## src/rtl/bnn_fc_score.sv

```systemverilog
// bnn_fc_score: XNOR-popcount scoring of two output neurons, scaled and saturated to signed scores.
module bnn_fc_score #(
  parameter int P         = 8,
  parameter int NUM_BEATS = 8,
  parameter int SCORE_W   = 4,
  parameter int SHIFT     = 3
) (
  input  logic               clk,
  input  logic               rst,
  input  logic               in_valid,
  output logic               in_ready,
  input  logic               in_last,
  input  logic [P-1:0]       act,
  input  logic [P-1:0]       w0,
  input  logic [P-1:0]       w1,
  output logic [SCORE_W-1:0] score0,
  output logic [SCORE_W-1:0] score1,
  output logic               out_valid,
  output logic               len_err
);
  localparam int N  = P * NUM_BEATS;
  localparam int AW = $clog2(N + 1);
  localparam int DW = AW + 2;
  localparam int CW = $clog2(NUM_BEATS + 1);
  localparam logic signed [DW-1:0] SMAX = DW'(2 ** (SCORE_W - 1) - 1);
  localparam logic signed [DW-1:0] SMIN = ~SMAX;

  typedef enum logic [1:0] {IDLE, ACCUM, SCALE, OUT} state_t;

  state_t          state, state_n;
  logic [AW-1:0]   acc0, acc1;
  logic [CW-1:0]   beat_cnt;
  logic            miss_q, err_q;
  logic            accept, final_beat;

  function automatic logic [AW-1:0] pop(input logic [P-1:0] v);
    pop = '0;
    for (int i = 0; i < P; i++) pop = pop + AW'(v[i]);
  endfunction

  // bipolar dot = 2*matches - N, floored by the shift, then clamped to the score range
  function automatic logic [SCORE_W-1:0] sat(input logic [AW-1:0] a);
    logic signed [DW-1:0] d, s;
    d = $signed({1'b0, a, 1'b0}) - $signed(DW'(N));
    s = d >>> SHIFT;
    sat = s > SMAX ? SCORE_W'(SMAX) : s < SMIN ? SCORE_W'(SMIN) : s[SCORE_W-1:0];
  endfunction

  assign in_ready   = state == IDLE || state == ACCUM;
  assign accept     = in_valid && in_ready;
  assign final_beat = beat_cnt == CW'(NUM_BEATS - 1);
  assign out_valid  = state == OUT;
  assign len_err    = err_q || (state == OUT && miss_q);

  always_comb begin
    state_n = state;
    if (accept) state_n = final_beat ? SCALE : in_last ? IDLE : ACCUM;
    else if (state == SCALE) state_n = OUT;
    else if (state == OUT) state_n = IDLE;
  end

  always_ff @(posedge clk) begin
    if (rst) begin
      state    <= IDLE;
      acc0     <= '0;
      acc1     <= '0;
      beat_cnt <= '0;
      score0   <= '0;
      score1   <= '0;
      miss_q   <= 1'b0;
      err_q    <= 1'b0;
    end else begin
      state <= state_n;
      err_q <= accept && in_last && !final_beat;
      if (accept) begin
        acc0     <= (state == IDLE ? '0 : acc0) + pop(~(act ^ w0));
        acc1     <= (state == IDLE ? '0 : acc1) + pop(~(act ^ w1));
        beat_cnt <= (final_beat || in_last) ? '0 : beat_cnt + 1'b1;
        miss_q   <= !in_last;
        if (in_last && !final_beat) begin
          acc0 <= '0;
          acc1 <= '0;
        end
      end
      if (state == SCALE) begin
        score0 <= sat(acc0);
        score1 <= sat(acc1);
        acc0   <= '0;
        acc1   <= '0;
      end
    end
  end
endmodule

```

## config.mk

```make
export PLATFORM = asap7
export DESIGN_NAME = bnn_fc_score
export DESIGN_NICKNAME = d
export VERILOG_FILES = /design/src/rtl/bnn_fc_score.sv
export SDC_FILE = /design/constraint.sdc
export NUM_CORES = 1
export LEC_CHECK = 0
export ABC_AREA = 1
export BUFFER_PORTS_ARGS = -buffer_cell BUFx2_ASAP7_75t_R
export CORE_ASPECT_RATIO = 0.6
export CORE_MARGIN = 2
export CORE_UTILIZATION = 64
export CORNER = BC
export CTS_BUF_LIST = BUFx2_ASAP7_75t_R BUFx4_ASAP7_75t_R BUFx8_ASAP7_75t_R
export DETAILED_ROUTE_END_ITERATION = 16
export PLACE_DENSITY = 0.95
export SETUP_SLACK_MARGIN = 5.0
export SYNTH_ARGS = -nofsm -noshare
export SYNTH_HDL_FRONTEND = slang
export SYNTH_SLANG_ARGS = --single-unit
```

## constraint.sdc

```tcl
# times in ps, capacitances in fF
create_clock -name clk -period 940 [get_ports clk]
set_input_delay 94 -clock clk [delete_from_list [all_inputs] [get_ports clk]]
set_output_delay 94 -clock clk [all_outputs]
set_load 3 [all_outputs]
```

==> results of run 1 <==
## where the power goes
group | internal (mW) | total, mW | leakage (nW) | switching [mW]
sequential | 0.0512 | 0.0539 | 4.93 | 0.00271
combinational | 0.0278 | 0.0686 | 20.0 | 0.0407
clock | 0.00844 | 0.0269 | 0.332 | 0.0185
total | 0.0875 | 0.149 | 25.2 | 0.0619
## layout by cell type, fill, tap and decap left out, types with 2 or more instances in the layout
cell / instances
INVx1: 63
NOR2x1: 47
BUFx2: 43
DFFHQNx1: 30
AOI21x1: 26
NAND2x1: 26
XNOR2x2: 19
OAI21x1: 16
AND2x2: 11
FAx1: 10
OA21x2: 9
AO21x1: 8
AND3x1: 8
XOR2x2: 7
INVx2: 4
AOI211x1: 4
OAI22x1: 4
AOI221x1: 3
AO32x1: 3
NAND2x2: 3
XOR2x1: 2
NAND3x1: 2
## layer usage
metal	global-route usage [%]	vias up	part of all wire (%)
M3	12.25	186	47
M6	0	0	0
M4	2.190	52	11
M5	2.302	2	6.5
M2	13.84	1393	35
M1	-	1035	-
M7	0	-	0
## worst max-delay path: cells and delay by family, from the launching register on
family / cells / cell delay (ps)
adder cells (fa/ha/maj): 5 / 175
AND/OR/NAND/NOR: 4 / 100
buffers and inverters: 5 / 73
flip-flops: 1 / 64
AO/OA/AOI/OAI: 3 / 34
## worst paths after layout
path                               start                      to  slack (ps)  depth (start not counted)
hold reg to reg   score1[2]$_SDFFE_PP0P_  score1[2]$_SDFFE_PP0P_          41                          1
hold / removal    score1[2]$_SDFFE_PP0P_  score1[2]$_SDFFE_PP0P_          41                          1
setup reg to reg   state[1]$_SDFFE_PP0P_    acc1[4]$_SDFFE_PP0P_         480                         17
setup / recovery   state[1]$_SDFFE_PP0P_    acc1[4]$_SDFFE_PP0P_         480                         17
## registers in the layout, indices dropped and copies added, names as in the netlist
name,count
miss_q,1
beat_cnt,4
score0,4
score1,4
err_q,1
acc1,7
state,2
acc0,7
## kinds of logic after synthesis
kind of cell    after synthesis  synth area share (%)
flops                        30                 23.68
simple gates                 99                 24.35
xor+xnor                     29                 12.71
compound gates               75                 24.39
buf+inv                      71                 9.353
fa+ha+maj                    10                 5.525
## layout make-up
type	instances	area, um^2
Sequential cell	30	8.748
Clock inverter	3	0.1895
Multi-Input combinational cell	213	24.74
Timing Repair Buffer	38	2.770
Fill cell	274	14.20
Tap cell	42	1.225
Clock buffer	5	0.3645
Inverter	65	2.872
==> results.md, run 1 <==
Synth:
- In this run the mean area of a mapped cell was 0.1177 um^2.
- The number of unique standard cell types used by synthesis is 28.
- The top flip-flop cell by instance count after synthesis is DFFHQNx1.
- The share of synthesized flip-flops with an asynchronous set or reset is 0%.
- Ranked by total cell area, the synthesized netlist is headed by DFFHQNx1 24%, NOR2x1 11%, XNOR2x2 8.2%.
- The top cell type by area accounts for around a quarter of the synthesized area.
- INVx1 is the most common cell in the netlist.
- The synthesized netlist occupies a cell area of about 37 um^2.
- The share of the Yosys chip area taken by registers is 23.68%.
- The total number of yosys warnings is 1.
- In this run, synthesis produced a sequential element count of 30.
- The synthesized design spends more area on one cell type than any other, namely DFFHQNx1.
- After synthesis, the most frequently instantiated cells are 63 x INVx1, 47 x NOR2x1, 30 x DFFHQNx1.
- The net count after synthesis is about 350.
- The number of instances in the synthesized netlist is roughly 310.

Global route:
- The number of global-route vias before repair is 2,573.
- The first global-routing pass estimated 1147 um of wire.
- After global routing the overflow that remains totals 0.
- The maximum number of pins on one net before global-route repair is 18.
- Global routing consumed, over all layers together, between 6 and 7% of the routing resources.

Finish:
- The proportion of layout cells with a drive suffix above 1 is between 20% and 30%.
- The count of cells in the finished layout, fillers not included, comes to 396.
- For this run, the share of the core covered by cells in the final layout is between 70% and 80%.
- The number of nets at the end of the flow is about 390.
- From synthesis to final layout, the design area changed by 10.73%.
- The number of antenna diodes in the final layout is 0.
- With fillers left out, the area of the finished cells amounts to 40.91 um^2.

Drt:
- Dividing the detail-routed wire length by the instance count gives 1.740 um.
- The wire length on M3 is 324 um.
- The number of DRC markers in iteration 0 is 36.
- The final layout contains routed wiring with a total length of a little under 700 um.
- The number of iterations in the first detailed-routing pass is 4.
- The length of routed wiring on M2 is 242 um.
- Once detail routing completed, the nets flagged for antenna violations numbered 0.
- The DRC violation count after routing is 0.
- The number of vias per cell is about 6.7.
- Across all layers, the routed design uses 2,668 vias.
- The M4 wirelength from detailed routing is 76 um.

Floorplan:
- The core outline area is ~55 um^2.
- After floorplanning, the core was divided into 21 placement rows.
- Once the floorplan was initialized, standard cells occupied 67.04% of the core.
- The die outline width is 13.81 um.
- The die height is around 9.9 um.
- The area of the die is 136.5 um^2.
- The number of top-level pins is 39.

Placement:
- The minimum setup slack after placement is 480.5 ps.
- After detailed placement, the total cell area comes to between 40 and 50 um^2.
- Detailed placement ended at an HPWL of 595.7 um.
- The placer's final routability congestion estimate is 0.5568.
- The number of placed instances, taps included, is 388.
- Port buffering added 38 buffers.

Hold path:
- The class of the tightest hold or removal check is register to register.

Clock network:
- The clock root buffer is BUFx2.
- The number of sinks handled by clock tree synthesis is 30.
- The clock edge transition at the registers on the reported setup and hold paths is 24 ps.
- The clock tree from TritonCTS is done.
- The setup fix buffers added after clock tree synthesis is 0.
- The clock network latency to the later pin of the worst-skew pair is 38 ps.
- Post-CTS repair changed the size of 0 cells.
- The hold-fix buffer count after cts is 0.
- The H-tree was split into 2 levels.
- In this run the deepest clock path goes through 2 buffers.
- Clock tree synthesis inserted a total of 5 buffers.

Timing:
- Measured against its own limit, the worst slew margin works out to around three quarters.
- For the pin with the worst max-slew slack, the measured transition is 81.91 ps.
- The final hold slack is 41.16 ps.
- The worst setup margin is 480.4 ps.
- The clock period minus worst slack is 459.6 ps.
- On the final layout, the worst clock skew is 3.094 ps.
- Of the available clock period, the critical path in the final layout requires around half.
- Setup repair after global routing left no endpoint under its margin.
- The number of slew-limit violations in the final report is 0.
- The hold violation count in the final report came to 0.
- The sum of negative setup slack is 0 ps.
- The final setup violation count is 0.
- For this run, the top clock speed supported by timing is 2.176 GHz.

Worst setup path:
- The sort of element at the start of the critical path is a register.
- The critical path capture point type is a register.
- The library cell contributing the largest single delay on the critical path is DFFHQNx1.
- The critical path is of the register to register type.
- The stage delay of the slowest cell on the critical path is approximately 64 ps.
- The worst-path maximum fanout is 14.
- Walking the worst path, the cells encountered are AND2x2, NOR2x1, FAx1, INVx1, FAx1, INVx1, FAx1, INVx1, FAx1, INVx1, FAx1, INVx1, NAND2x1, NAND2x1, AOI21x1, OAI21x1, AOI21x1.
- The arrival time of the worst setup path is ~490 ps.
- The data required time at the worst endpoint is 966 ps.

Job:
- The count of maximum capacitance violations is 0.

Power:
- The total design power is 0.1494 mW.
- The cell area power density is approximately 3700 mW/mm^2.
- In this run the static leakage power is 25.24 nW.
- Across the VDD grid, the largest voltage drop is between 1.5 and 2 mV.

Outcome:
- The run finished with clean final reports.
Note: power is estimated with default switching activity, not from simulation.
==> run 2, diff against run 1 <==
--- a/config.mk
+++ b/config.mk
@@ -9,7 +9,7 @@
 export BUFFER_PORTS_ARGS = -buffer_cell BUFx2_ASAP7_75t_R
 export CORE_ASPECT_RATIO = 0.6
 export CORE_MARGIN = 2
-export CORE_UTILIZATION = 64
+export CORE_UTILIZATION = 60
 export CORNER = BC
 export CTS_BUF_LIST = BUFx2_ASAP7_75t_R BUFx4_ASAP7_75t_R BUFx8_ASAP7_75t_R
 export DETAILED_ROUTE_END_ITERATION = 16
==> constraint.sdc (replaced) <==
# times in ps, capacitances in fF
create_clock -name clk -period 440 [get_ports clk]
set_input_delay 44 -clock clk [delete_from_list [all_inputs] [get_ports clk]]
set_output_delay 44 -clock clk [all_outputs]
set_load 3 [all_outputs]
==> run 2 against run 1 <==
Effect of this change:
- sequential cell count unchanged
- global-route usage decreased by 0.15 points
- via count is 0.71% lower
- utilization is 1.8 points lower
- maximum frequency rose by 12%
- setup slack worse by 450 ps
- design area increased by 0.78%
- non-clock buffer count rose by 3
- final cell count is 0.76% higher
- clock skew increased by 0.64 ps
- clock power rose by 130%
- critical path depth did not move
- largest cell class unchanged
==> results.md, run 2 (synthesized netlist as in run 1, its figures left out) <==
Placement:
- The number of cells in the design after placement is approximately 390.
- The placer's final routability congestion estimate is 0.5587.
- The count of buffers added on input and output ports is 38.
- The placement-stage cell area is 40.62 um^2.
- The estimated wirelength of the detail-placed design is 602 um.

Finish:
- The largest registers in the layout are acc0 (7), acc1 (7).
- The count of placed standard cells in the final layout, fillers left out is 399.
- The number of diodes added for antenna fixing is 0.
- The synthesis-to-finish area growth is 11.60%.
- The multi-input combinational cells in the finished layout cover a total of 24.74 um^2.
- The proportion of layout cells with a drive suffix above 1 is 28.29%.
- The library cells used most frequently in the layout, excluding fill and tap cells, are 63 x INVx1, 47 x NOR2x1, 43 x BUFx2.
- The number of inserted filler cells in the final layout is 275.
- The leading cell type in the layout, fill and taps excluded is INVx1.
- The final layout contains 394 nets.
- The sequential cell area in the final layout is 8.748 um^2.
- The post-route standard cell area excluding fillers is 41.23 um^2.

Drt:
- After the first detailed-routing iteration, the DRC count stood at 51.
- After detailed routing, the average wire length per cell comes to roughly 1.7 um.
- In the detailed route, the total length drawn on M4 is roughly 73 um.
- The first detailed-routing pass took 2 iterations.
- Detailed routing placed a total of 318 um of wire on M3.
- Once detail routing completed, the nets flagged for antenna violations numbered 0.
- After detailed routing, the number of remaining DRC violations is 0.
- The routed design has roughly 690 um of wire.
- The final route contains 2,649 vias.
- The length of routed wiring on M2 is around 250 um.
- The number of vias per cell is about 6.6.

Clock network:
- The maximum count of clock buffers along a single path is 2.
- The H-tree was split into 2 levels.
- After clock tree synthesis, the flow added hold-fix buffers numbering 0.
- The post-CTS resize count is 0.
- The clock root buffer is BUFx2.
- The number of sinks handled by clock tree synthesis is 30.
- After clock tree synthesis, the clock-pin slew on the worst setup and hold paths is around 25 ps.
- At the later pin of the worst-skew pair, clock insertion delay measures 39 ps.
- In this run the post-CTS setup repair buffer count came out at 0.
- The number of CTS-inserted buffers is 5.
- The clock tree from TritonCTS is done.

Hold path:
- The worst hold path begins at in_last.
- The class of the tightest hold or removal check is input port to register.
- The worst hold path passes through 2 cells.
- The terminating pin of the worst hold path is err_q$_SDFF_PP0_.

Worst setup path:
- The data required time at the worst endpoint is 468 ps.
- The number of buffers and inverters on the critical path is 5.
- The start of the worst register-to-register path is state[1]$_SDFFE_PP0P_.
- On the critical path the largest part of the delay comes from adder cells.
- Data arrives at the worst endpoint at ~440 ps.
- The slowest stage of the critical path belongs to the cell FAx1.
- The number of cells traversed by the worst register-to-register path is 17.
- The critical setup path kind is register to register.
- The setup slack on the worst flop-to-flop path is about 31 ps.
- In this design, the stage delay of the slowest critical-path cell is 48 ps.
- The signal on the critical path passes through AND2x2, NOR2x1, FAx1, INVx1, FAx1, INVx1, FAx1, INVx1, FAx1, INVx1, FAx1, INVx1, NAND2x1, NAND2x1, AOI21x1, OAI21x1, AOI21x1.
- The terminus of the critical flop-to-flop path is acc1[4]$_SDFFE_PP0P_.
- The worst-path maximum fanout is 5.
- The critical path capture point type is a register.
- The worst setup path is launched from a register.

Timing:
- The number of slew-limit violations in the final report is 0.
- In the finished design, the share of the clock period the worst path needs comes to 92.92%.
- In this run the tightest slew margin relative to its limit is roughly 75%.
- The final setup violation count is 0.
- The clock period minus worst slack is 408.8 ps.
- The transition at the pin with the smallest max-transition slack is 81.33 ps.
- Setup repair after global routing left no endpoint under its margin.
- The hold violation count in the final report is 0.
- Static timing analysis puts the maximum clock frequency at 2.446 GHz.
- Summed over all failing endpoints, the final setup total negative slack is 0 ps.
- The clock tree skew after final layout is 3.734 ps.

Floorplan:
- After floorplanning, the core was sized to cover 56.95 um^2.
- The number of top-level pins is 39.
- The placement row count is 21.
- The initial core utilization is 64.88%.
- The die is 10.08 um tall.
- From left edge to right edge, the die measures 14.13 um.
- The area of the die is 142.4 um^2.

Global route:
- Global routing consumed, on the M2 layer, 14.08% of the routing resources.
- The maximum number of pins on one net before global-route repair is 18.
- The global routing M4 resource utilization is 2.008%.
- After global routing the overflow that remains totals 0.
- The overall global routing resource usage is 6.138%.
- M2 is the most crowded layer.
- For this run, global-route usage on M3 was measured as 11.71%.
- The number of global-route vias before repair is 2,505.
- The first global-routing pass estimated 1147 um of wire.

Power:
- Per report_power, the clock group accounts for 18.9% of the total.
- The net switching component of the power is 0.1342 mW.
- The leakage component of the power is 25.69 nW.
- The completed layout was analyzed and its total power is about 0.32 mW.
- The cell area power density is 7833 mW/mm^2.
- The worst vdd rail ir drop is 4.560 mV.
- The portion of total power attributed to sequential cells is between 30% and 40%.
- The internal portion of total power is 0.1887 mW.
- The switching share of total power is 41.56%.
- The share of power burned in combinational logic is 45.5%.

Outcome:
- The flow ran to the end, and the final reports show no timing, DRC or antenna violations.

Job:
- Across the run, the number of max-cap violations was 0.
## run 2: worst max-delay path by stage
| stage | startpoint | end | slack (ps) | depth (start not counted) |
|---|---|---|---|---|
| CTS | state[1]$_SDFFE_PP0P_ | acc1[4]$_SDFFE_PP0P_ | 30 | 17 |
| global placement | act[0] | acc1[4]$_SDFFE_PP0P_ | 41 | 17 |
| floorplan | state[1]$_SDFFE_PP0P_ | acc1[4]$_SDFFE_PP0P_ | 6 | 19 |
| detailed placement | act[0] | acc1[4]$_SDFFE_PP0P_ | 27 | 17 |
| global route | state[1]$_SDFFE_PP0P_ | acc1[4]$_SDFFE_PP0P_ | 11 | 17 |
| finish | state[1]$_SDFFE_PP0P_ | acc1[4]$_SDFFE_PP0P_ | 31 | 17 |
## run 2: worst reg2reg max path: cells and delay by family (launching register included)
kind	cells	stage delay, ps
adder cells (fa/ha/maj)	5	179
buffers and inverters	5	73
AND/OR/NAND/NOR	4	71
flip-flops	1	41
AO/OA/AOI/OAI	3	35
## run 2: cell type report
cell class                      instances  share of cell area (%)
Clock inverter                          3                  0.6011
Tap cell                               42                   2.970
Sequential cell                        30                   21.22
Inverter                               65                   6.966
Multi-Input combinational cell        213                   60.01
Clock buffer                            5                  0.8840
Timing Repair Buffer                   41                   7.355
## run 2: power by group through the flow
stage	Sequential (mW)	Combinational [mW]	Clock, mW
after floorplan	0.118	0.131	0
after CTS	0.115	0.148	0.0609
final	0.115	0.147	0.0612
after global routing	0.115	0.154	0.0642
after detailed placement	0.119	0.147	0
after global placement	0.119	0.145	0
## run 2: per-layer routing
metal  up-vias  share of wire (%)
M1        1038                  -
M2        1410                 37
M3         155                 46
M4          46                 11
M5           0                6.4
M6           0                  0
M7           -                  0
## run 2: through the flow
| step | hold WS, ps | worst slack, ps | utilization, % |
|---|---|---|---|
| final | 14.46 | 31.16 | 72.40 |
| after global routing | 12.22 | 10.65 | 72.40 |
| after CTS | 14.08 | 29.95 | 72.40 |
| after detailed placement | 40.50 | 26.53 | 71.33 |
| after global placement | 40.43 | 41.25 | 71.33 |
| after floorplan | 39.08 | 6.491 | - |
